The PDK used here is ASAP7 with modified .lib files: the timing, capacitance and power values were changed, while the .lef, .gds and wire RC files are unchanged. All results below are for the modified .lib, and differ from what the original PDK gives.

--- config.mk ---
export PLATFORM = asap7
export DESIGN_NAME = mult_scheduler_flat
export DESIGN_NICKNAME = d
export VERILOG_FILES = /design/src/rtl/mult_scheduler_if.sv /design/src/rtl/mult_scheduler.sv /design/src/flat_wrapper.sv
export SDC_FILE = /design/constraint.sdc
export NUM_CORES = 1
export LEC_CHECK = 0
export ABC_AREA = 1
export BUFFER_PORTS_ARGS = -buffer_cell BUFx2_ASAP7_75t_R
export CORE_MARGIN = 1
export CORE_UTILIZATION = 40
export CORNER = TC
export DETAILED_ROUTE_END_ITERATION = 6
export GPL_ROUTABILITY_DRIVEN = 0
export GPL_TIMING_DRIVEN = 1
export SLEW_MARGIN = 20
export SYNTH_ARGS = -nofsm -noshare
export SYNTH_HDL_FRONTEND = slang
export SYNTH_SLANG_ARGS = --single-unit
export TC_NLDM_LIB_FILES = /design/modified/asap7sc7p5t_AO_RVT_TT_nldm_211120.lib /design/modified/asap7sc7p5t_INVBUF_RVT_TT_nldm_220122.lib /design/modified/asap7sc7p5t_OA_RVT_TT_nldm_211120.lib /design/modified/asap7sc7p5t_SIMPLE_RVT_TT_nldm_211120.lib /design/modified/asap7sc7p5t_SEQ_RVT_TT_nldm_220123.lib
--- constraint.sdc ---
# times in ps, capacitances in fF
create_clock -name clk -period 760 [get_ports clk]
set_clock_uncertainty 5 [all_clocks]
set_input_delay 114 -clock clk [delete_from_list [all_inputs] [get_ports clk]]
set_output_delay 114 -clock clk [all_outputs]
set_load 2 [all_outputs]
--- src/rtl/mult_scheduler_if.sv ---
// mult_scheduler_if: requester-side and multiplier-side signals of the shared multiplier scheduler.
interface mult_scheduler_if #(parameter int NREQ = 4);
   logic [NREQ-1:0]   req;
   logic [NREQ-1:0]   ack;
   logic [NREQ-1:0]   done;
   logic [4*NREQ-1:0] a_in;
   logic [4*NREQ-1:0] b_in;
   logic [7:0]        prod;
   logic              busy;
   logic              m_start;
   logic [3:0]        m_a;
   logic [3:0]        m_b;
   logic [7:0]        m_p;
   modport slave (input req, a_in, b_in, m_p, output ack, done, prod, busy, m_start, m_a, m_b);
   modport master (output req, a_in, b_in, m_p, input ack, done, prod, busy, m_start, m_a, m_b);
endinterface

--- src/rtl/mult_scheduler.sv ---
// mult_scheduler: round-robin sharing of one 4x4 sequential multiplier between NREQ requesters.
module mult_scheduler #(
   parameter int NREQ        = 4,
   parameter int MULT_CYCLES = 5
) (
   input logic              clk,
   input logic              clr,
   mult_scheduler_if.slave  s
);
   localparam int IW = (NREQ > 1) ? $clog2(NREQ) : 1;
   localparam int CW = $clog2(MULT_CYCLES + 1);
   localparam logic [1:0] IDLE    = 2'd0;
   localparam logic [1:0] WAIT    = 2'd1;
   localparam logic [1:0] CAPTURE = 2'd2;

   logic [1:0]      state_q, state_d;
   logic [CW-1:0]   cnt_q, cnt_d;
   logic [IW-1:0]   last_q, last_d;
   logic [IW-1:0]   g_q, g_d;
   logic [NREQ-1:0] ack_q, ack_d;
   logic [NREQ-1:0] done_q, done_d;
   logic [7:0]      prod_q, prod_d;
   logic            busy_q, busy_d;
   logic            m_start_q, m_start_d;
   logic [3:0]      m_a_q, m_a_d;
   logic [3:0]      m_b_q, m_b_d;
   logic [IW-1:0]   idx, gi;
   logic            found;

   always_comb begin
      state_d   = state_q;
      cnt_d     = cnt_q;
      last_d    = last_q;
      g_d       = g_q;
      ack_d     = '0;
      done_d    = '0;
      prod_d    = prod_q;
      busy_d    = busy_q;
      m_start_d = 1'b0;
      m_a_d     = m_a_q;
      m_b_d     = m_b_q;
      found     = 1'b0;
      gi        = '0;
      idx       = '0;
      // search starts just after the last grant so the previous winner is considered last
      for (int k = 1; k <= NREQ; k++) begin
         idx = IW'((int'(last_q) + k) % NREQ);
         if (!found && s.req[idx]) begin
            found = 1'b1;
            gi    = idx;
         end
      end
      if (state_q == IDLE && found) begin
         g_d       = gi;
         last_d    = gi;
         m_a_d     = s.a_in[{gi, 2'b00} +: 4];
         m_b_d     = s.b_in[{gi, 2'b00} +: 4];
         ack_d     = NREQ'(1) << gi;
         m_start_d = 1'b1;
         busy_d    = 1'b1;
         cnt_d     = CW'(MULT_CYCLES);
         state_d   = WAIT;
      end else if (state_q == WAIT) begin
         cnt_d   = cnt_q - CW'(1);
         state_d = (cnt_q == CW'(1)) ? CAPTURE : WAIT;
      end else if (state_q == CAPTURE) begin
         prod_d  = s.m_p;
         done_d  = NREQ'(1) << g_q;
         busy_d  = 1'b0;
         state_d = IDLE;
      end
   end

   always_ff @(posedge clk or negedge clr) begin
      if (!clr) begin
         state_q   <= IDLE;
         cnt_q     <= '0;
         last_q    <= IW'(NREQ - 1);
         g_q       <= '0;
         ack_q     <= '0;
         done_q    <= '0;
         prod_q    <= '0;
         busy_q    <= 1'b0;
         m_start_q <= 1'b0;
         m_a_q     <= '0;
         m_b_q     <= '0;
      end else begin
         state_q   <= state_d;
         cnt_q     <= cnt_d;
         last_q    <= last_d;
         g_q       <= g_d;
         ack_q     <= ack_d;
         done_q    <= done_d;
         prod_q    <= prod_d;
         busy_q    <= busy_d;
         m_start_q <= m_start_d;
         m_a_q     <= m_a_d;
         m_b_q     <= m_b_d;
      end
   end

   assign s.ack     = ack_q;
   assign s.done    = done_q;
   assign s.prod    = prod_q;
   assign s.busy    = busy_q;
   assign s.m_start = m_start_q;
   assign s.m_a     = m_a_q;
   assign s.m_b     = m_b_q;
endmodule

--- src/flat_wrapper.sv ---
// flat-port wrapper written by rule: the top's interface ports become plain ports
module mult_scheduler_flat 
#(
   parameter int NREQ        = 4,
   parameter int MULT_CYCLES = 5
)
  (clk, clr, s_req, s_a_in, s_b_in, s_m_p, s_ack, s_done, s_prod, s_busy, s_m_start, s_m_a, s_m_b);
  mult_scheduler_if #(.NREQ(NREQ)) s_i ();
  input logic clk;
  input logic clr;
  input wire logic [$bits(s_i.req)-1:0] s_req;
  input wire logic [$bits(s_i.a_in)-1:0] s_a_in;
  input wire logic [$bits(s_i.b_in)-1:0] s_b_in;
  input wire logic [$bits(s_i.m_p)-1:0] s_m_p;
  output wire logic [$bits(s_i.ack)-1:0] s_ack;
  output wire logic [$bits(s_i.done)-1:0] s_done;
  output wire logic [$bits(s_i.prod)-1:0] s_prod;
  output wire logic [$bits(s_i.busy)-1:0] s_busy;
  output wire logic [$bits(s_i.m_start)-1:0] s_m_start;
  output wire logic [$bits(s_i.m_a)-1:0] s_m_a;
  output wire logic [$bits(s_i.m_b)-1:0] s_m_b;
  assign s_i.req = s_req;
  assign s_i.a_in = s_a_in;
  assign s_i.b_in = s_b_in;
  assign s_i.m_p = s_m_p;
  assign s_ack = s_i.ack;
  assign s_done = s_i.done;
  assign s_prod = s_i.prod;
  assign s_busy = s_i.busy;
  assign s_m_start = s_i.m_start;
  assign s_m_a = s_i.m_a;
  assign s_m_b = s_i.m_b;
  mult_scheduler #(.NREQ(NREQ), .MULT_CYCLES(MULT_CYCLES)) u_core (.clk(clk), .clr(clr), .s(s_i));
endmodule
--- asap7_excerpts/config.mk ---
# Some lines of asap7/config.mk
# The design's config.mk overrides what is set with ?=.
export DONT_USE_CELLS          = *x1p*_ASAP7* *xp*_ASAP7*
export DONT_USE_CELLS          += SDF* ICG*
export IO_PLACER_H             ?= M4
export IO_PLACER_V             ?= M5
export MIN_ROUTING_LAYER       ?= M2
export MIN_CLK_ROUTING_LAYER   ?= M4
export MAX_ROUTING_LAYER       ?= M7
--- asap7_excerpts/tech.lef ---
# Some lines of asap7/lef/asap7_tech_1x_201209.lef
LAYER M1
  TYPE ROUTING ;
  DIRECTION VERTICAL ;
  PITCH 0.036 ;
  WIDTH 0.018 ;
END M1
LAYER M2
  TYPE ROUTING ;
  DIRECTION HORIZONTAL ;
  WIDTH 0.018 ;
  PITCH 0.045 0.036 ;
END M2
LAYER M3
  TYPE ROUTING ;
  DIRECTION VERTICAL ;
  PITCH 0.036 ;
  WIDTH 0.018 ;
END M3
LAYER M4
  TYPE ROUTING ;
  DIRECTION HORIZONTAL ;
  PITCH 0.048 ;
  WIDTH 0.024 ;
END M4
LAYER M5
  TYPE ROUTING ;
  DIRECTION VERTICAL ;
  PITCH 0.048 ;
  WIDTH 0.024 ;
END M5
LAYER M6
  TYPE ROUTING ;
  DIRECTION HORIZONTAL ;
  PITCH 0.064 ;
  WIDTH 0.032 ;
END M6
LAYER M7
  TYPE ROUTING ;
  DIRECTION VERTICAL ;
  PITCH 0.064 ;
  WIDTH 0.032 ;
  TYPE ROUTING ;
  DIRECTION VERTICAL ;
END M7
# Some lines of asap7/lef/asap7sc7p5t_28_R_1x_220121a.lef
SITE asap7sc7p5t
  CLASS CORE ;
  SIZE 0.054 BY 0.270 ;
END asap7sc7p5t
--- asap7_excerpts/setRC.tcl ---
# Some lines of asap7/setRC.tcl
# Resistance in kohm and capacitance in fF, per um of wire. Final timing uses extracted values instead.
set_layer_rc -layer M2 -resistance 4.62311E-02 -capacitance 1.84542E-01
set_layer_rc -layer M3 -resistance 3.63251E-02 -capacitance 1.53955E-01
set_layer_rc -layer M4 -resistance 2.03083E-02 -capacitance 1.89434E-01
set_layer_rc -layer M5 -resistance 1.93005E-02 -capacitance 1.71593E-01
set_layer_rc -layer M6 -resistance 1.18619E-02 -capacitance 1.76146E-01
set_layer_rc -layer M7 -resistance 1.25311E-02 -capacitance 1.47030E-01
set_wire_rc -signal -resistance 3.23151E-02 -capacitance 1.73323E-01
set_wire_rc -clock -resistance 5.13971E-02 -capacitance 1.44549E-01
--- asap7_excerpts/modified/cells.lib ---
/* modified .lib (not the original values) */
/* An excerpt, not the whole library; the values are the modified ones that the flow read. Cells:
   for some kinds of gate, the type with the most total area after synthesis (run 1). It also covers
   part of the worst setup path after layout (run 1). Delay tables are given for some arcs of that
   path, cut to the rows and columns near its slews and loads. Where several tables fit an arc's
   edges, the slowest sets its delay; tables that set no delay on this path are left out. The other
   tables are samples, cut to their first index points. All files have the units and conditions of
   the first. Other cells, attributes and tables are omitted. */
/* /design/modified/asap7sc7p5t_AO_RVT_TT_nldm_211120.lib (modified) */
library (asap7sc7p5t_AO_RVT_TT_nldm_211120) {
  delay_model : table_lookup;
  capacitive_load_unit (1,ff);
  leakage_power_unit : "1pW";
  time_unit : "1ps";
  voltage_unit : "1V";
  nom_voltage : 0.7;
  lu_table_template (delay_template_7x7_x1) {
    variable_1 : input_net_transition;
    variable_2 : total_output_net_capacitance;
  }
  cell (AOI21x1_ASAP7_75t_R) {
    area : 0.11664;
    leakage_power () {
      value : 133.307;
    }
    pin (Y) {
      direction : output;
      function : "(!A1 * !B) + (!A2 * !B)";
      max_capacitance : 23.04;
      timing () {
        related_pin : "A1";
        timing_sense : negative_unate;
        timing_type : combinational;
        cell_rise (delay_template_7x7_x1) {
          index_1 ("5, 10, 20");
          index_2 ("0.36, 0.72, 1.44");
          values ( \
            "12.1715, 14.4477, 18.8215", \
            "14.0294, 16.284, 20.6839", \
            "16.8014, 19.5156, 24.4051" \
          );
        }
      }
    }
    pin (A1) {
      direction : input;
      capacitance : 1.2794;
      rise_capacitance : 1.26365;
      fall_capacitance : 1.2794;
    }
    pin (A2) {
      direction : input;
      capacitance : 1.10778;
      rise_capacitance : 1.10778;
      fall_capacitance : 1.10683;
    }
    pin (B) {
      direction : input;
      capacitance : 1.30453;
      rise_capacitance : 1.30453;
      fall_capacitance : 1.30226;
    }
  }
}
/* /design/modified/asap7sc7p5t_INVBUF_RVT_TT_nldm_220122.lib (modified) */
library (asap7sc7p5t_INVBUF_RVT_TT_nldm_211120) {
  lu_table_template (delay_template_7x7_x1) {
    variable_1 : input_net_transition;
    variable_2 : total_output_net_capacitance;
  }
  cell (BUFx12f_ASAP7_75t_R) {
    area : 0.26244;
    leakage_power () {
      value : 1481.57;
    }
    pin (Y) {
      direction : output;
      function : "A";
      max_capacitance : 368.64;
    }
    pin (A) {
      direction : input;
      capacitance : 2.48345;
      rise_capacitance : 2.48345;
      fall_capacitance : 2.48189;
    }
  }
  cell (BUFx3_ASAP7_75t_R) {
    area : 0.08748;
    pin (Y) {
      direction : output;
      function : "A";
      max_capacitance : 92.16;
      timing () {
        related_pin : "A";
        timing_sense : positive_unate;
        timing_type : combinational;
        cell_fall (delay_template_7x7_x1) {
          index_1 ("40, 80, 160");
          index_2 ("11.52, 23.04");
          values ( \
            "69.4849, 90.7216", \
            "85.0401, 106.485", \
            "106.457, 128.239" \
          );
        }
      }
    }
    pin (A) {
      direction : input;
      capacitance : 0.667365;
      rise_capacitance : 0.667365;
      fall_capacitance : 0.66734;
    }
  }
  cell (INVx1_ASAP7_75t_R) {
    area : 0.04374;
    leakage_power () {
      value : 85.4352;
    }
    pin (Y) {
      direction : output;
      function : "!A";
      max_capacitance : 46.08;
    }
    pin (A) {
      direction : input;
      capacitance : 0.607529;
      rise_capacitance : 0.607529;
      fall_capacitance : 0.607254;
    }
  }
  cell (INVx2_ASAP7_75t_R) {
    area : 0.05832;
    pin (Y) {
      direction : output;
      function : "!A";
      max_capacitance : 92.16;
      timing () {
        related_pin : "A";
        timing_sense : negative_unate;
        timing_type : combinational;
        cell_rise (delay_template_7x7_x1) {
          index_1 ("10, 20, 40, 80");
          index_2 ("1.44, 2.88, 5.76");
          values ( \
            "10.7632, 14.5436, 22.023", \
            "14.3919, 19.265, 27.0146", \
            "19.3296, 26.1086, 36.1546", \
            "26.0324, 35.4154, 49.5304" \
          );
        }
      }
    }
    pin (A) {
      direction : input;
      capacitance : 1.16895;
      rise_capacitance : 1.16895;
      fall_capacitance : 1.16778;
    }
  }
}
/* /design/modified/asap7sc7p5t_OA_RVT_TT_nldm_211120.lib (modified) */
library (asap7sc7p5t_OA_RVT_TT_nldm_211120) {
  lu_table_template (delay_template_7x7_x1) {
    variable_1 : input_net_transition;
    variable_2 : total_output_net_capacitance;
  }
  power_lut_template (power_template_7x7_x1) {
    variable_1 : input_transition_time;
    variable_2 : total_output_net_capacitance;
  }
  cell (OAI21x1_ASAP7_75t_R) {
    area : 0.11664;
    leakage_power () {
      value : 224.136;
    }
    pin (Y) {
      direction : output;
      function : "(!A1 * !A2) + (!B)";
      max_capacitance : 46.08;
      internal_power () {
        related_pin : "B";
        when : "(!A1 * A2)";
        rise_power (power_template_7x7_x1) {
          index_1 ("5, 10");
          index_2 ("0.72, 1.44, 2.88");
          values ( \
            "0.21081, 0.213074, 0.216712", \
            "0.204669, 0.20877, 0.210261" \
          );
        }
      }
    }
    pin (A1) {
      direction : input;
      capacitance : 1.20139;
      rise_capacitance : 1.20139;
      fall_capacitance : 1.18481;
    }
    pin (A2) {
      direction : input;
      capacitance : 1.0287;
      rise_capacitance : 1.0287;
      fall_capacitance : 1.02862;
    }
    pin (B) {
      direction : input;
      capacitance : 1.35075;
      rise_capacitance : 1.34843;
      fall_capacitance : 1.35075;
    }
  }
  cell (OAI22x1_ASAP7_75t_R) {
    area : 0.1458;
    pin (Y) {
      direction : output;
      function : "(!A1 * !A2) + (!B1 * !B2)";
      max_capacitance : 46.08;
      timing () {
        related_pin : "A2";
        timing_sense : negative_unate;
        timing_type : combinational;
        when : "(!A1 * B1 * !B2)";
        cell_rise (delay_template_7x7_x1) {
          index_1 ("40, 80, 160");
          index_2 ("1.44, 2.88, 5.76");
          values ( \
            "27.0537, 35.3255, 49.1198", \
            "35.4639, 46.4618, 63.6846", \
            "47.0758, 61.6811, 84.5103" \
          );
        }
      }
    }
    pin (A1) {
      direction : input;
      capacitance : 1.15589;
      rise_capacitance : 1.13856;
      fall_capacitance : 1.15589;
    }
    pin (A2) {
      direction : input;
      capacitance : 1.30486;
      rise_capacitance : 1.30486;
      fall_capacitance : 1.30279;
    }
    pin (B1) {
      direction : input;
      capacitance : 1.05705;
      rise_capacitance : 1.05523;
      fall_capacitance : 1.05705;
    }
    pin (B2) {
      direction : input;
      capacitance : 1.21153;
      rise_capacitance : 1.21153;
      fall_capacitance : 1.1948;
    }
  }
}
/* /design/modified/asap7sc7p5t_SIMPLE_RVT_TT_nldm_211120.lib (modified) */
library (asap7sc7p5t_SIMPLE_RVT_TT_nldm_211120) {
  lu_table_template (delay_template_7x7_x1) {
    variable_1 : input_net_transition;
    variable_2 : total_output_net_capacitance;
  }
  power_lut_template (power_template_7x7_x1) {
    variable_1 : input_transition_time;
    variable_2 : total_output_net_capacitance;
  }
  cell (AND3x1_ASAP7_75t_R) {
    area : 0.08748;
    leakage_power () {
      value : 86.6536;
    }
    pin (Y) {
      direction : output;
      function : "(A * B * C)";
      max_capacitance : 46.08;
      timing () {
        related_pin : "A";
        timing_sense : positive_unate;
        timing_type : combinational;
        cell_rise (delay_template_7x7_x1) {
          index_1 ("5, 10");
          index_2 ("0.72, 1.44");
          values ( \
            "33.2929, 39.0421", \
            "35.2625, 41.0836" \
          );
        }
      }
    }
    pin (A) {
      direction : input;
      capacitance : 0.495394;
      rise_capacitance : 0.494846;
      fall_capacitance : 0.495394;
    }
    pin (B) {
      direction : input;
      capacitance : 0.464533;
      rise_capacitance : 0.464533;
      fall_capacitance : 0.454525;
    }
    pin (C) {
      direction : input;
      capacitance : 0.463924;
      rise_capacitance : 0.463924;
      fall_capacitance : 0.452993;
    }
  }
  cell (NAND2x1_ASAP7_75t_R) {
    area : 0.08748;
    leakage_power () {
      value : 86.6737;
    }
    pin (Y) {
      direction : output;
      function : "(!A) + (!B)";
      max_capacitance : 46.08;
    }
    pin (A) {
      direction : input;
      capacitance : 0.980281;
      rise_capacitance : 0.980281;
      fall_capacitance : 0.944431;
    }
    pin (B) {
      direction : input;
      capacitance : 0.980428;
      rise_capacitance : 0.978955;
      fall_capacitance : 0.980428;
    }
  }
  cell (NAND3x1_ASAP7_75t_R) {
    area : 0.16038;
    pin (Y) {
      direction : output;
      function : "(!A) + (!B) + (!C)";
      max_capacitance : 46.08;
      timing () {
        related_pin : "A";
        timing_sense : negative_unate;
        timing_type : combinational;
        cell_rise (delay_template_7x7_x1) {
          index_1 ("40, 80, 160");
          index_2 ("0.72, 1.44, 2.88");
          values ( \
            "28.7603, 35.3839, 45.9745", \
            "39.0383, 48.0888, 62.4469", \
            "54.5604, 66.7246, 86.1205" \
          );
        }
      }
    }
    pin (A) {
      direction : input;
      capacitance : 1.28064;
      rise_capacitance : 1.27957;
      fall_capacitance : 1.28064;
    }
    pin (B) {
      direction : input;
      capacitance : 1.24773;
      rise_capacitance : 1.24773;
      fall_capacitance : 1.1951;
    }
    pin (C) {
      direction : input;
      capacitance : 1.19592;
      rise_capacitance : 1.19592;
      fall_capacitance : 1.13832;
    }
  }
  cell (NOR2x1_ASAP7_75t_R) {
    area : 0.08748;
    leakage_power () {
      value : 78.7803;
    }
    pin (Y) {
      direction : output;
      function : "(!A * !B)";
      max_capacitance : 46.08;
      timing () {
        related_pin : "A";
        timing_sense : negative_unate;
        timing_type : combinational;
        cell_fall (delay_template_7x7_x1) {
          index_1 ("10, 20, 40, 80, 160");
          index_2 ("0.72, 1.44, 2.88, 5.76");
          values ( \
            "12.7849, 15.7981, 21.6123, 33.2354", \
            "16.6664, 20.0407, 25.9826, 37.4096", \
            "22.0932, 26.8277, 34.2393, 46.0972", \
            "29.8734, 35.8784, 46.114, 62.0163", \
            "40.3761, 48.6152, 62.5426, 84.3097" \
          );
        }
      }
      timing () {
        related_pin : "B";
        timing_sense : negative_unate;
        timing_type : combinational;
        cell_rise (delay_template_7x7_x1) {
          index_1 ("40, 80");
          index_2 ("0.72, 1.44, 2.88");
          values ( \
            "19.1242, 24.905, 33.9899", \
            "24.2784, 32.1568, 44.287" \
          );
        }
      }
      internal_power () {
        related_pin : "B";
        rise_power (power_template_7x7_x1) {
          index_1 ("5, 10");
          index_2 ("0.72, 1.44");
          values ( \
            "0.182465, 0.186041", \
            "0.17668, 0.182182" \
          );
        }
      }
    }
    pin (A) {
      direction : input;
      capacitance : 0.971319;
      rise_capacitance : 0.934831;
      fall_capacitance : 0.971319;
    }
    pin (B) {
      direction : input;
      capacitance : 0.986665;
      rise_capacitance : 0.986665;
      fall_capacitance : 0.984269;
    }
  }
  cell (OR3x1_ASAP7_75t_R) {
    area : 0.08748;
    leakage_power () {
      value : 111.629;
    }
    pin (Y) {
      direction : output;
      function : "(A) + (B) + (C)";
      max_capacitance : 46.08;
      timing () {
        related_pin : "A";
        timing_sense : positive_unate;
        timing_type : combinational;
        cell_rise (delay_template_7x7_x1) {
          index_1 ("5, 10, 20");
          index_2 ("0.72, 1.44");
          values ( \
            "16.3648, 20.1289", \
            "18.4259, 22.1829", \
            "21.9621, 25.7283" \
          );
        }
      }
    }
    pin (A) {
      direction : input;
      capacitance : 0.644745;
      rise_capacitance : 0.644745;
      fall_capacitance : 0.642459;
    }
    pin (B) {
      direction : input;
      capacitance : 0.602838;
      rise_capacitance : 0.5905;
      fall_capacitance : 0.602838;
    }
    pin (C) {
      direction : input;
      capacitance : 0.603149;
      rise_capacitance : 0.589661;
      fall_capacitance : 0.603149;
    }
  }
  cell (TIEHIx1_ASAP7_75t_R) {
    area : 0.04374;
    leakage_power () {
      value : 1.37663;
    }
    pin (H) {
      direction : output;
      function : "1";
    }
  }
  cell (XNOR2x2_ASAP7_75t_R) {
    area : 0.16038;
    leakage_power () {
      value : 241.268;
    }
    pin (Y) {
      direction : output;
      function : "(A * B) + (!A * !B)";
      max_capacitance : 92.16;
      timing () {
        related_pin : "A";
        timing_sense : positive_unate;
        timing_type : combinational;
        when : "B";
        cell_rise (delay_template_7x7_x1) {
          index_1 ("5, 10");
          index_2 ("1.44, 2.88");
          values ( \
            "33.7396, 39.4337", \
            "35.5185, 41.2118" \
          );
        }
      }
    }
    pin (A) {
      direction : input;
      capacitance : 1.06019;
      rise_capacitance : 1.05555;
      fall_capacitance : 1.06019;
    }
    pin (B) {
      direction : input;
      capacitance : 1.02498;
      rise_capacitance : 1.02498;
      fall_capacitance : 0.910989;
    }
  }
}
/* /design/modified/asap7sc7p5t_SEQ_RVT_TT_nldm_220123.lib (modified) */
library (asap7sc7p5t_SEQ_RVT_TT_nldm_220123) {
  lu_table_template (delay_template_7x7) {
    variable_1 : input_net_transition;
    variable_2 : total_output_net_capacitance;
  }
  power_lut_template (passive_power_template_7x1) {
    variable_1 : input_transition_time;
  }
  cell (DFFASRHQNx1_ASAP7_75t_R) {
    area : 0.37908;
    leakage_power () {
      value : 317.411;
    }
    pin (QN) {
      direction : output;
      function : "IQN";
      max_capacitance : 46.08;
      timing () {
        related_pin : "CLK";
        timing_sense : non_unate;
        timing_type : rising_edge;
        cell_rise (delay_template_7x7) {
          index_1 ("40, 80");
          index_2 ("11.52, 23.04");
          values ( \
            "109.488, 153.652", \
            "117.091, 161.226" \
          );
        }
      }
    }
    pin (CLK) {
      direction : input;
      capacitance : 0.564737;
      rise_capacitance : 0.564737;
      fall_capacitance : 0.562537;
      internal_power () {
        when : "(!D * !RESETN * !SETN * !QN)";
        rise_power (passive_power_template_7x1) {
          index_1 ("5, 10, 20");
          values ( \
            "0.176229, 0.174311, 0.17109" \
          );
        }
      }
    }
    pin (D) {
      direction : input;
      capacitance : 0.685248;
      rise_capacitance : 0.685248;
      fall_capacitance : 0.681681;
    }
    pin (RESETN) {
      direction : input;
      capacitance : 0.902544;
      rise_capacitance : 0.902544;
      fall_capacitance : 0.899535;
    }
    pin (SETN) {
      direction : input;
      capacitance : 1.31693;
      rise_capacitance : 1.31423;
      fall_capacitance : 1.31693;
    }
    ff (IQN,IQNN) {
      clear : "!SETN";
      clocked_on : "CLK";
      next_state : "!D";
      preset : "!RESETN";
    }
  }
}
# results with the modified .lib
# Cells and area after synthesis (run 1), for the excerpt's cell types
# synth_cell_usage
cell	n	area_um2
DFFASRHQNx1	35	13.268
NOR2x1	45	3.937
OAI21x1	29	3.383
INVx1	50	2.187
NAND2x1	20	1.750
AOI21x1	6	0.700
INVx2	12	0.700
OR3x1	8	0.700
BUFx12f	2	0.525
AND3x1	5	0.437
OAI22x1	3	0.437
NAND3x1	1	0.160
XNOR2x2	1	0.160
TIEHIx1	1	0.044
other types (12)	59	7.523
total	277	35.911

# Cell delays on the worst setup path of the routed design (run 1)
# Extracted parasitics: loads include the wires, and delays are computed at the effective capacitance, not at the whole load.
# layout_path_start
path_type	reg-to-reg
launch_clk_at_ps	96.8
# layout_path_arcs
cell	pins	edge_in_out	wire_delay_in_ps	input_transition_ps	fanout	output_load_fF	cell_delay_ps
DFFASRHQNx1	CLK->QN	rise->rise	0.0	64.2	9	16.17	130.8
NOR2x1	A->Y	rise->fall	2.2	151.9	2	3.47	65.0
OAI22x1	A2->Y	fall->rise	0.3	71.6	4	5.12	56.6
NOR2x1	B->Y	rise->fall	0.6	76.4	2	2.44	38.4
NAND3x1	A->Y	fall->rise	0.2	42.4	2	2.17	41.5
OAI21x1	B->Y	rise->fall	0.2	53.7	9	12.12	65.7
BUFx3	A->Y	fall->fall	0.7	101.4	11	12.37	91.1
NOR2x1	B->Y	fall->rise	3.0	61.7	1	0.95	24.2
NOR2x1	A->Y	rise->fall	0.0	29.5	1	1.17	21.7
OAI21x1	A2->Y	fall->rise	0.1	21.5	1	1.02	18.4
NOR2x1	B->Y	rise->fall	0.1	40.9	1	1.20	22.3
INVx2	A->Y	fall->rise	0.0	22.6	1	0.75	12.6
# layout_path_end
arrival_ps	692.7
t_required_ps	836.8
slack_ps	144.2

# results with the modified .lib
==> results of run 1 <==
Yosys cell counts (2+ instances only):
library cell / n
INVx5: 2
BUFx12f: 2
OAI21x1: 29
BUFx6f: 2
OR3x1: 8
INVx2: 12
NOR2x2: 17
AOI21x1: 6
NOR2x1: 45
AO21x1: 3
BUFx2: 4
NOR3x1: 10
AND3x1: 5
INVx1: 50
OA21x2: 16
DFFASRHQNx1: 35
OAI22x1: 3
NAND2x1: 20
where the power goes:
| part | switching [mW] | internal [mW] | total (mW) |
|---|---|---|---|
| Clock | 0.0207 | 0.00777 | 0.0285 |
| Combinational | 0.191 | 0.0712 | 0.262 |
| Sequential | 0.0192 | 0.0568 | 0.0760 |
| Total | 0.231 | 0.136 | 0.366 |
final timing paths:
path	startpoint	endpoint	slack [ps]	cells past startpoint
max	u_core.last_q[0]	u_core.s.m_a[2]	144	11
min	u_core.cnt_q[1]	u_core.cnt_q[1]	55	1
max reg2reg	u_core.last_q[0]	u_core.s.m_a[2]	144	11
min reg2reg	u_core.cnt_q[1]	u_core.cnt_q[1]	55	1
max in group asynchronous	clr	u_core.last_q[1]	512	2
min in group asynchronous	clr	u_core.s.prod[3]	66	1
stage by stage:
| step | util, % | instance area, um^2 | power (mW) | instances |
|---|---|---|---|---|
| after floorplan | - | 37.4 | 0.314 | 311 |
| after global placement | 50.4 | 43.4 | 0.340 | 443 |
| after detailed placement | 50.4 | 43.4 | 0.342 | 443 |
| after CTS | 51.0 | 44.0 | 0.370 | 451 |
| after global routing | 51.0 | 44.0 | 0.387 | 451 |
| final | 51.0 | 44.0 | 0.366 | 451 |
flip-flops by register name (all words and copies together) (netlist names):
register          flops
u_core.s.prod         8
u_core.s.ack          4
u_core.s.done         4
u_core.s.m_a          4
u_core.s.m_b          4
u_core.cnt_q          3
u_core.g_q            2
u_core.last_q         2
u_core.state_q        2
u_core.s.busy         1
u_core.s.m_start      1
logic make-up after synthesis:
| group | Yosys count |
|---|---|
| buf+inv | 74 |
| xor+xnor | 2 |
| flops | 35 |
| other cells | 1 |
| compound gates | 57 |
| simple gates | 108 |
per-layer routing:
layer	global-route usage, %	share of wire (%)	vias to the layer above	wire length, um
M1	-	-	1014	-
M2	14.2	41	1280	274
M3	12.7	47	113	312
M4	2.98	8.1	29	54
M5	2.08	4.0	0	27
M6	0	0	0	0
M7	0	0	-	0
area by class of cell:
class                   instances  share of cell area (%)
repair buffers                 73                    12.2
clock buffers                   7                    1.16
well taps                      68                    4.50
multi-input cells             167                    41.0
tie cells                      35                    3.48
clock inverters                 1                   0.166
inverters                      65                    7.45
flip-flops and latches         35                    30.1
critical path: cells and delay by family (launching register included):
family	cells	cell delay, ps
AOI/OAI and AO/OA	3	141
buffers and inverters	2	104
DFF	1	131
and+or+nand+nor	6	213
==> out/summary.txt, run 1 <==
Mapped cell area: 35.9 um^2
WS Path Type: reg2reg
CP startpoint kind: flip-flop
Syn Inst Count: 277
H-tree depth: 2
Clock slew at reported path FFs: 64 ps
Hold_buf cts: 0
Final TNS setup: 0 ps
DRC: 0
Initial DRC Count: 39
Crit-path cells: NOR2x1 -> OAI22x1 -> NOR2x1 -> NAND3x1 -> OAI21x1 -> BUFx3 -> NOR2x1 -> NOR2x1 -> OAI21x1 -> NOR2x1 -> INVx2
Max-capacitance violation count: 0
# IOs: 72
Pre-antenna DRT Iters: 2
Row Count: 34
Post-CTS resize count: 0
Layout cell share with drive strength beyond 1: 34.7%
Flop and latch count out of synthesis: 35
Synth area leaders: DFFASRHQNx1 (37%), NOR2x1 (11%), OAI21x1 (9.4%), NOR2x2 (6.9%), INVx1 (6.1%)
Yosys warns: 1
Routed WL per cell: 1.48 um
Post-synth ARST share: 100%
PortBufs: 71
Static Leakage: 37.7 nW
Post-synthesis simple-gate area fraction: 31.5%
Period utilization: 81.0%
Setup violators final: 0
XOR/XNOR Fraction of Synth Area: 0.893%
Routed Antenna Nets: 0
Later-pin clock latency in the skew report: 97 ps
CORE AREA: 86.3 um^2
Post-synth top area share: 36.9%
Slew Viols, Final: 0
Slowest CP cell: DFFASRHQNx1
PD cells: 8320 nW/um^2
Most common cell on crit path: NOR2x1
Max clock buf depth: 2
Post-CTS setup buffers: 0
Via count: 2,436
Grt total ovfl: 0
Max VDD drop: 2.59 mV
Leading area contributor after synthesis: DFFASRHQNx1
Mean Syn Cell Area: 0.130 um^2
Area of the die: 132 um^2
Multi-input combinational cell area: 18.0 um^2
Area Growth Syn to Fin: 22.6%
Y dimension of the die: 11.5 um
Number of global-route vias before repair: 2,527
Critical Path AT: 693 ps
Hold Fails Final Rpt: 0
Adder-cell share of the synthesized area: 0%
Compound-gate portion of the synthesized area: 17.9%
Worst Path Required: 837 ps
Register area: 13.3 um^2
ANT cells: 0
Die Wd: 11.5 um
Sequential-to-total area share from yosys stat: 36.9%
Layout net count: 428
CP Capture Type: flip-flop
CTS tree: done
Vias/cell: 5.40
HP Class: reg2reg
Place WS: 152 ps
Root buf cell: BUFx2
Tot GR Track Use: 6.51%
Fmax: 1620 MHz
Unique masters post-synth: 26
Crit path time final: 616 ps
Status: finished clean
First-pass GRT wire length: 1130 um
Slew margin rel.: 27.5%
Routed wire length: 668 um
RSZ-0062 raised after global routing: no
Most common cell after layout, fill and taps aside: BUFx2
Worst Path Max Fanout: 11
Main combinational cell family by area after synthesis: simple AND/OR/NAND/NOR gates
Clock sink total: 35
Slew of the pin with the lowest slew margin: 232 ps
Slowest stage delay, CP: 131 ps
Dpl hpwl: 549 um
Initial Utilization: 41.6%
Fin worst setup slack: 144 ps
Layout fillers: 523
Fin Hold WS: 55.3 ps
Commonest non-fill, non-tap cells in the layout: BUFx2 (78), INVx1 (50), NOR2x1 (45)
Main synth FF type: DFFASRHQNx1
CTS buffer count: 5
Largest net degree at the start of global routing: 28
Power figures use the tool's default switching activity.
==> inputs of run 2 (changes only) <==
PLACE_DENSITY = 0.66   (was unset)
clock period = 535 ps   (was 760 ps; I/O delays follow)
# results with the modified .lib
==> out/summary.txt, run 2 (synthesis gave the netlist of run 1 again) <==
Seq pwr share: 18.3%
Worst Path Max Fanout: 8
WS Path Type: reg2reg
Clock slew at reported path FFs: 68 ps
Clock sink total: 35
Root buf cell: BUFx2
Hold Fails Final Rpt: 0
Vias/cell: 5.54
Most common cell after layout, fill and taps aside: BUFx2
Layout net count: 444
# IOs: 72
Dpl hpwl: 574 um
Slew Viols, Final: 0
Routed wire length: 692 um
Reg-to-Reg Start: u_core.last_q[0]
Grt total ovfl: 0
Layout fillers: 505
CTS buffer count: 5
CORE AREA: 86.3 um^2
Layout cell share with drive strength beyond 1: 38.1%
Fin Hold WS: 16.7 ps
Place WS: -9.89 ps
Routed wl M4: 63 um
Placed Instances: 451
Tot GR Track Use: 6.45%
Fin worst setup slack: 17.6 ps
Max layer used: M5
Via count: 2,587
Max-capacitance violation count: 0
Later-pin clock latency in the skew report: 97 ps
Static Leakage: 41.8 nW
Pre-antenna DRT Iters: 4
R2r endpoint: u_core.s.m_b[2]
Initial DRC Count: 34
R2R cell count: 13
Status: finished clean
First-pass GRT wire length: 1130 um
Sw Pwr: 0.341 mW
Largest register FFs: 8
Max VDD drop: 3.60 mV
Worst Path Required: 609 ps
Critical Path Source: u_core.last_q[0]
Die Wd: 11.5 um
Reg2reg setup slack: 18 ps
DRC: 0
Area of the die: 132 um^2
Number of global-route vias before repair: 2,586
Period utilization: 96.7%
Comb pwr share: 74.4%
M3 wire length: 335 um
Slew of the pin with the lowest slew margin: 191 ps
Y dimension of the die: 11.5 um
Critical Path AT: 592 ps
CP Capture Type: flip-flop
Multi-input combinational cell area: 18.2 um^2
Fmax: 1930 MHz
ANT cells: 0
CP startpoint kind: flip-flop
Row Count: 34
Register area: 13.3 um^2
Fin cells: 467
H-tree depth: 2
Clock Power Share: 7.3%
Area Growth Syn to Fin: 27.4%
Commonest non-fill, non-tap cells in the layout: BUFx2 (77), INVx1 (50), NOR2x1 (42)
CP endpoint: u_core.s.m_b[2]
Crit path time final: 517 ps
Max clock buf depth: 2
Wl on M2: 269 um
Final TNS setup: 0 ps
Initial Utilization: 41.6%
PortBufs: 71
PD cells: 12,200 nW/um^2
Slew margin rel.: 40.3%
Setup violators final: 0
P_int: 0.215 mW
Switch share: 61.3%
CTS tree: done
Largest net degree at the start of global routing: 22
Routed Antenna Nets: 0
Post-layout util: 53.1%
RSZ-0062 raised after global routing: yes
Routed WL per cell: 1.48 um
HP Class: in2async
==> run 2: changes by cell type in the layout (fill, tap and decap cells not counted), sizes merged <==
cell / previous run / this run
BUF: 80 / 94
INV: 66 / 68
==> run 2: final cells by class <==
cell class,instances,area share [%]
inverter,65,7.17
sequential,35,29.0
clock inverter,3,0.478
tap,68,4.33
tie,35,3.35
timing repair buffer,89,15.1
clock buffer,5,0.796
multi-input combinational,167,39.8
==> run 2: how the worst min path moves through the flow <==
| stage | from | endpoint | slack, ps | cells past startpoint |
|---|---|---|---|---|
| global route | clr | u_core.s.prod[6] | 15 | 1 |
| CTS | clr | u_core.s.prod[6] | 17 | 1 |
| finish | clr | u_core.s.prod[6] | 17 | 1 |
| detailed placement | u_core.cnt_q[1] | u_core.cnt_q[1] | 57 | 1 |
| floorplan | clr | u_core.last_q[0] | 50 | 0 |
| global placement | u_core.cnt_q[1] | u_core.cnt_q[1] | 56 | 1 |
==> run 2: worst max-delay path, cell delays in order, from the launching register on <==
cell         delay [ps]
DFFASRHQNx1          70
BUFx6f               53
INVx11               21
NOR2x2               21
OAI22x1              36
NOR2x1               36
NAND3x1              45
OAI21x1              54
BUFx6f               64
NOR2x1               18
NOR2x1               19
OAI21x1              18
NOR2x1               23
INVx2                13
==> run 2: per-stage QoR <==
step	total power, mW	area, um^2
after global routing	0.586	45.8
after global placement	0.498	44.3
after detailed placement	0.503	44.3
final	0.557	45.8
after floorplan	0.446	37.4
after CTS	0.545	45.1
==> run 2: per-layer routing <==
| layer | vias to the layer above | global-route usage [%] |
|---|---|---|
| M1 | 1046 | - |
| M2 | 1381 | 14.0 |
| M3 | 130 | 12.9 |
| M4 | 30 | 2.74 |
| M5 | 0 | 1.93 |
| M6 | 0 | 0 |
| M7 | - | 0 |
==> run 2: power by group through the flow <==
| stage | Clock, mW | Combinational, mW | Sequential, mW |
|---|---|---|---|
| after floorplan | 0 | 0.349 | 0.0969 |
| after global placement | 0 | 0.389 | 0.109 |
| after detailed placement | 0 | 0.393 | 0.109 |
| after CTS | 0.0409 | 0.402 | 0.102 |
| after global routing | 0.0433 | 0.439 | 0.104 |
| final | 0.0404 | 0.414 | 0.102 |
==> run 2: repair_timing <==
action | 4_1_cts | 5_1_grt
hold buffers | 0 | 0
cloned | 0 | 1
setup buffers | 1 | 6
gates resized for setup | 2 | 1
endpoints found under the setup margin | 8 | 6
pin swaps | 0 | 3
==> inputs of run 3 (changes only) <==
CORE_ASPECT_RATIO = 1.75   (was unset)
PLACE_DENSITY = unset   (was 0.66)
clock period = 580 ps   (was 535 ps; I/O delays follow)
# results with the modified .lib
==> out/summary.txt, run 3 (synthesis gave the netlist of run 1 again) <==
Max-capacitance violation count: 0
HP Class: in2async
Initial DRC Count: 10
Slowest CP cell: DFFASRHQNx1
ANT cells: 0
Hold Fails Final Rpt: 0
Slew of the pin with the lowest slew margin: 180 ps
Worst Path Required: 662 ps
Routed wire length: 674 um
Max clock buf depth: 2
Layout net count: 429
Slew margin rel.: 43.8%
Grt total ovfl: 0
Routed Antenna Nets: 0
Worst Path Max Fanout: 18
Hold_buf cts: 0
Layout fillers: 540
Dpl hpwl: 569 um
Most common cell after layout, fill and taps aside: BUFx2
Post-CTS setup buffers: 0
Final TNS setup: 0 ps
Area of the die: 133 um^2
DRC: 0
WS Path Type: reg2reg
First-pass GRT wire length: 1130 um
Crit-path cells: NOR2x1 -> OAI22x1 -> NOR2x1 -> NAND3x1 -> OAI21x1 -> BUFx6f -> NOR2x1 -> NOR2x1 -> OAI21x1 -> NOR2x1 -> INVx2
Pre-antenna DRT Iters: 2
Placed Instances: 468
CTS tree: done
Root buf cell: BUFx4
Vias/cell: 5.14
RSZ-0062 raised after global routing: no
Fin cells: 476
Max VDD drop: 3.13 mV
# IOs: 72
Largest net degree at the start of global routing: 21
Clock slew at reported path FFs: 40 ps
Status: finished clean
Initial Utilization: 40.6%
Layout cell share with drive strength beyond 1: 34.9%
Fmax: 1810 MHz
PortBufs: 71
Slew Viols, Final: 0
Post-CTS resize count: 0
Static Leakage: 38.6 nW
Top cell family by delay on the critical path: simple AND/OR/NAND/NOR gates
CP startpoint kind: flip-flop
Routed wl M4: 56 um
Row Count: 46
Die Wd: 9.16 um
Y dimension of the die: 14.5 um
CORE AREA: 88.5 um^2
WP buf/inv: 2
CP Capture Type: flip-flop
Period utilization: 95.4%
Clock sink total: 35
Tot GR Track Use: 6.73%
Slowest stage delay, CP: 126 ps
Crit path time final: 554 ps
Later-pin clock latency in the skew report: 102 ps
Largest register FFs: 8
M3 wire length: 371 um
Setup violators final: 0
Critical Path AT: 635 ps
CTS buffer count: 5
H-tree depth: 2
Area Growth Syn to Fin: 25.4%
Number of global-route vias before repair: 2,476
PD cells: 10,900 nW/um^2
Wl on M2: 221 um
Routed WL per cell: 1.42 um
Commonest non-fill, non-tap cells in the layout: BUFx2 (73), INVx1 (50), NOR2x1 (45)
Via count: 2,446
Most common cell on crit path: NOR2x1
-- run 3: routing by layer --
layer / track usage [%] / part of all wire (%)
M7: 0 / 0
M6: 0 / 0
M5: 2.61 / 3.9
M4: 2.80 / 8.3
M3: 15.3 / 55
M2: 11.8 / 33
-- run 3: worst register-to-register path, stage delays in order, from the launching register on --
cell	delay, ps
DFFASRHQNx1	126
NOR2x1	64
OAI22x1	56
NOR2x1	38
NAND3x1	40
OAI21x1	38
BUFx6f	65
NOR2x1	30
NOR2x1	21
OAI21x1	19
NOR2x1	22
INVx2	13
-- run 3: path summary, 6_finish.rpt --
| kind | start | to | slack (ps) | depth (start not counted) |
|---|---|---|---|---|
| min in group clk | s_a_in[0] | u_core.s.m_a[0] | 34 | 5 |
| max in group asynchronous | clr | u_core.g_q[0] | 405 | 2 |
| hold reg to reg | u_core.cnt_q[1] | u_core.cnt_q[1] | 55 | 1 |
| setup reg to reg | u_core.last_q[0] | u_core.s.m_a[2] | 26 | 11 |
| hold / removal | clr | u_core.s.prod[1] | 19 | 1 |
| setup / recovery | u_core.last_q[0] | u_core.s.m_a[2] | 26 | 11 |
-- run 3: stage by stage --
step                worst slack, ps  total power, mW  utilization (%)  hold slack (ps)  area, um^2
global route                  0.323            0.516             50.9             20.8        45.0
finish                         26.4            0.489             50.9             19.2        45.0
detailed placement             32.7            0.452             50.0             56.9        44.3
global placement               38.7            0.450             50.0             55.3        44.3
floorplan                      85.9            0.412                -             53.5        37.4
CTS                            25.4            0.495             50.9             21.8        45.0
-- run 3: area by class of cell --
type | instances | area (um^2) | share of cell area [%]
multi-input cells | 167 | 18.0 | 40.1
flip-flops and latches | 35 | 13.3 | 29.5
repair buffers | 74 | 5.50 | 12.2
inverters | 65 | 3.28 | 7.29
well taps | 92 | 2.68 | 5.96
tie cells | 35 | 1.53 | 3.40
clock buffers | 7 | 0.656 | 1.46
clock inverters | 1 | 0.0729 | 0.162
-- run 3: report_power, final --
group | switching [mW] | internal [mW] | leakage, nW
combinational | 0.252 | 0.0954 | 30.5
clock | 0.0271 | 0.0155 | 1.46
sequential | 0.0248 | 0.0744 | 6.64
total | 0.304 | 0.185 | 38.6
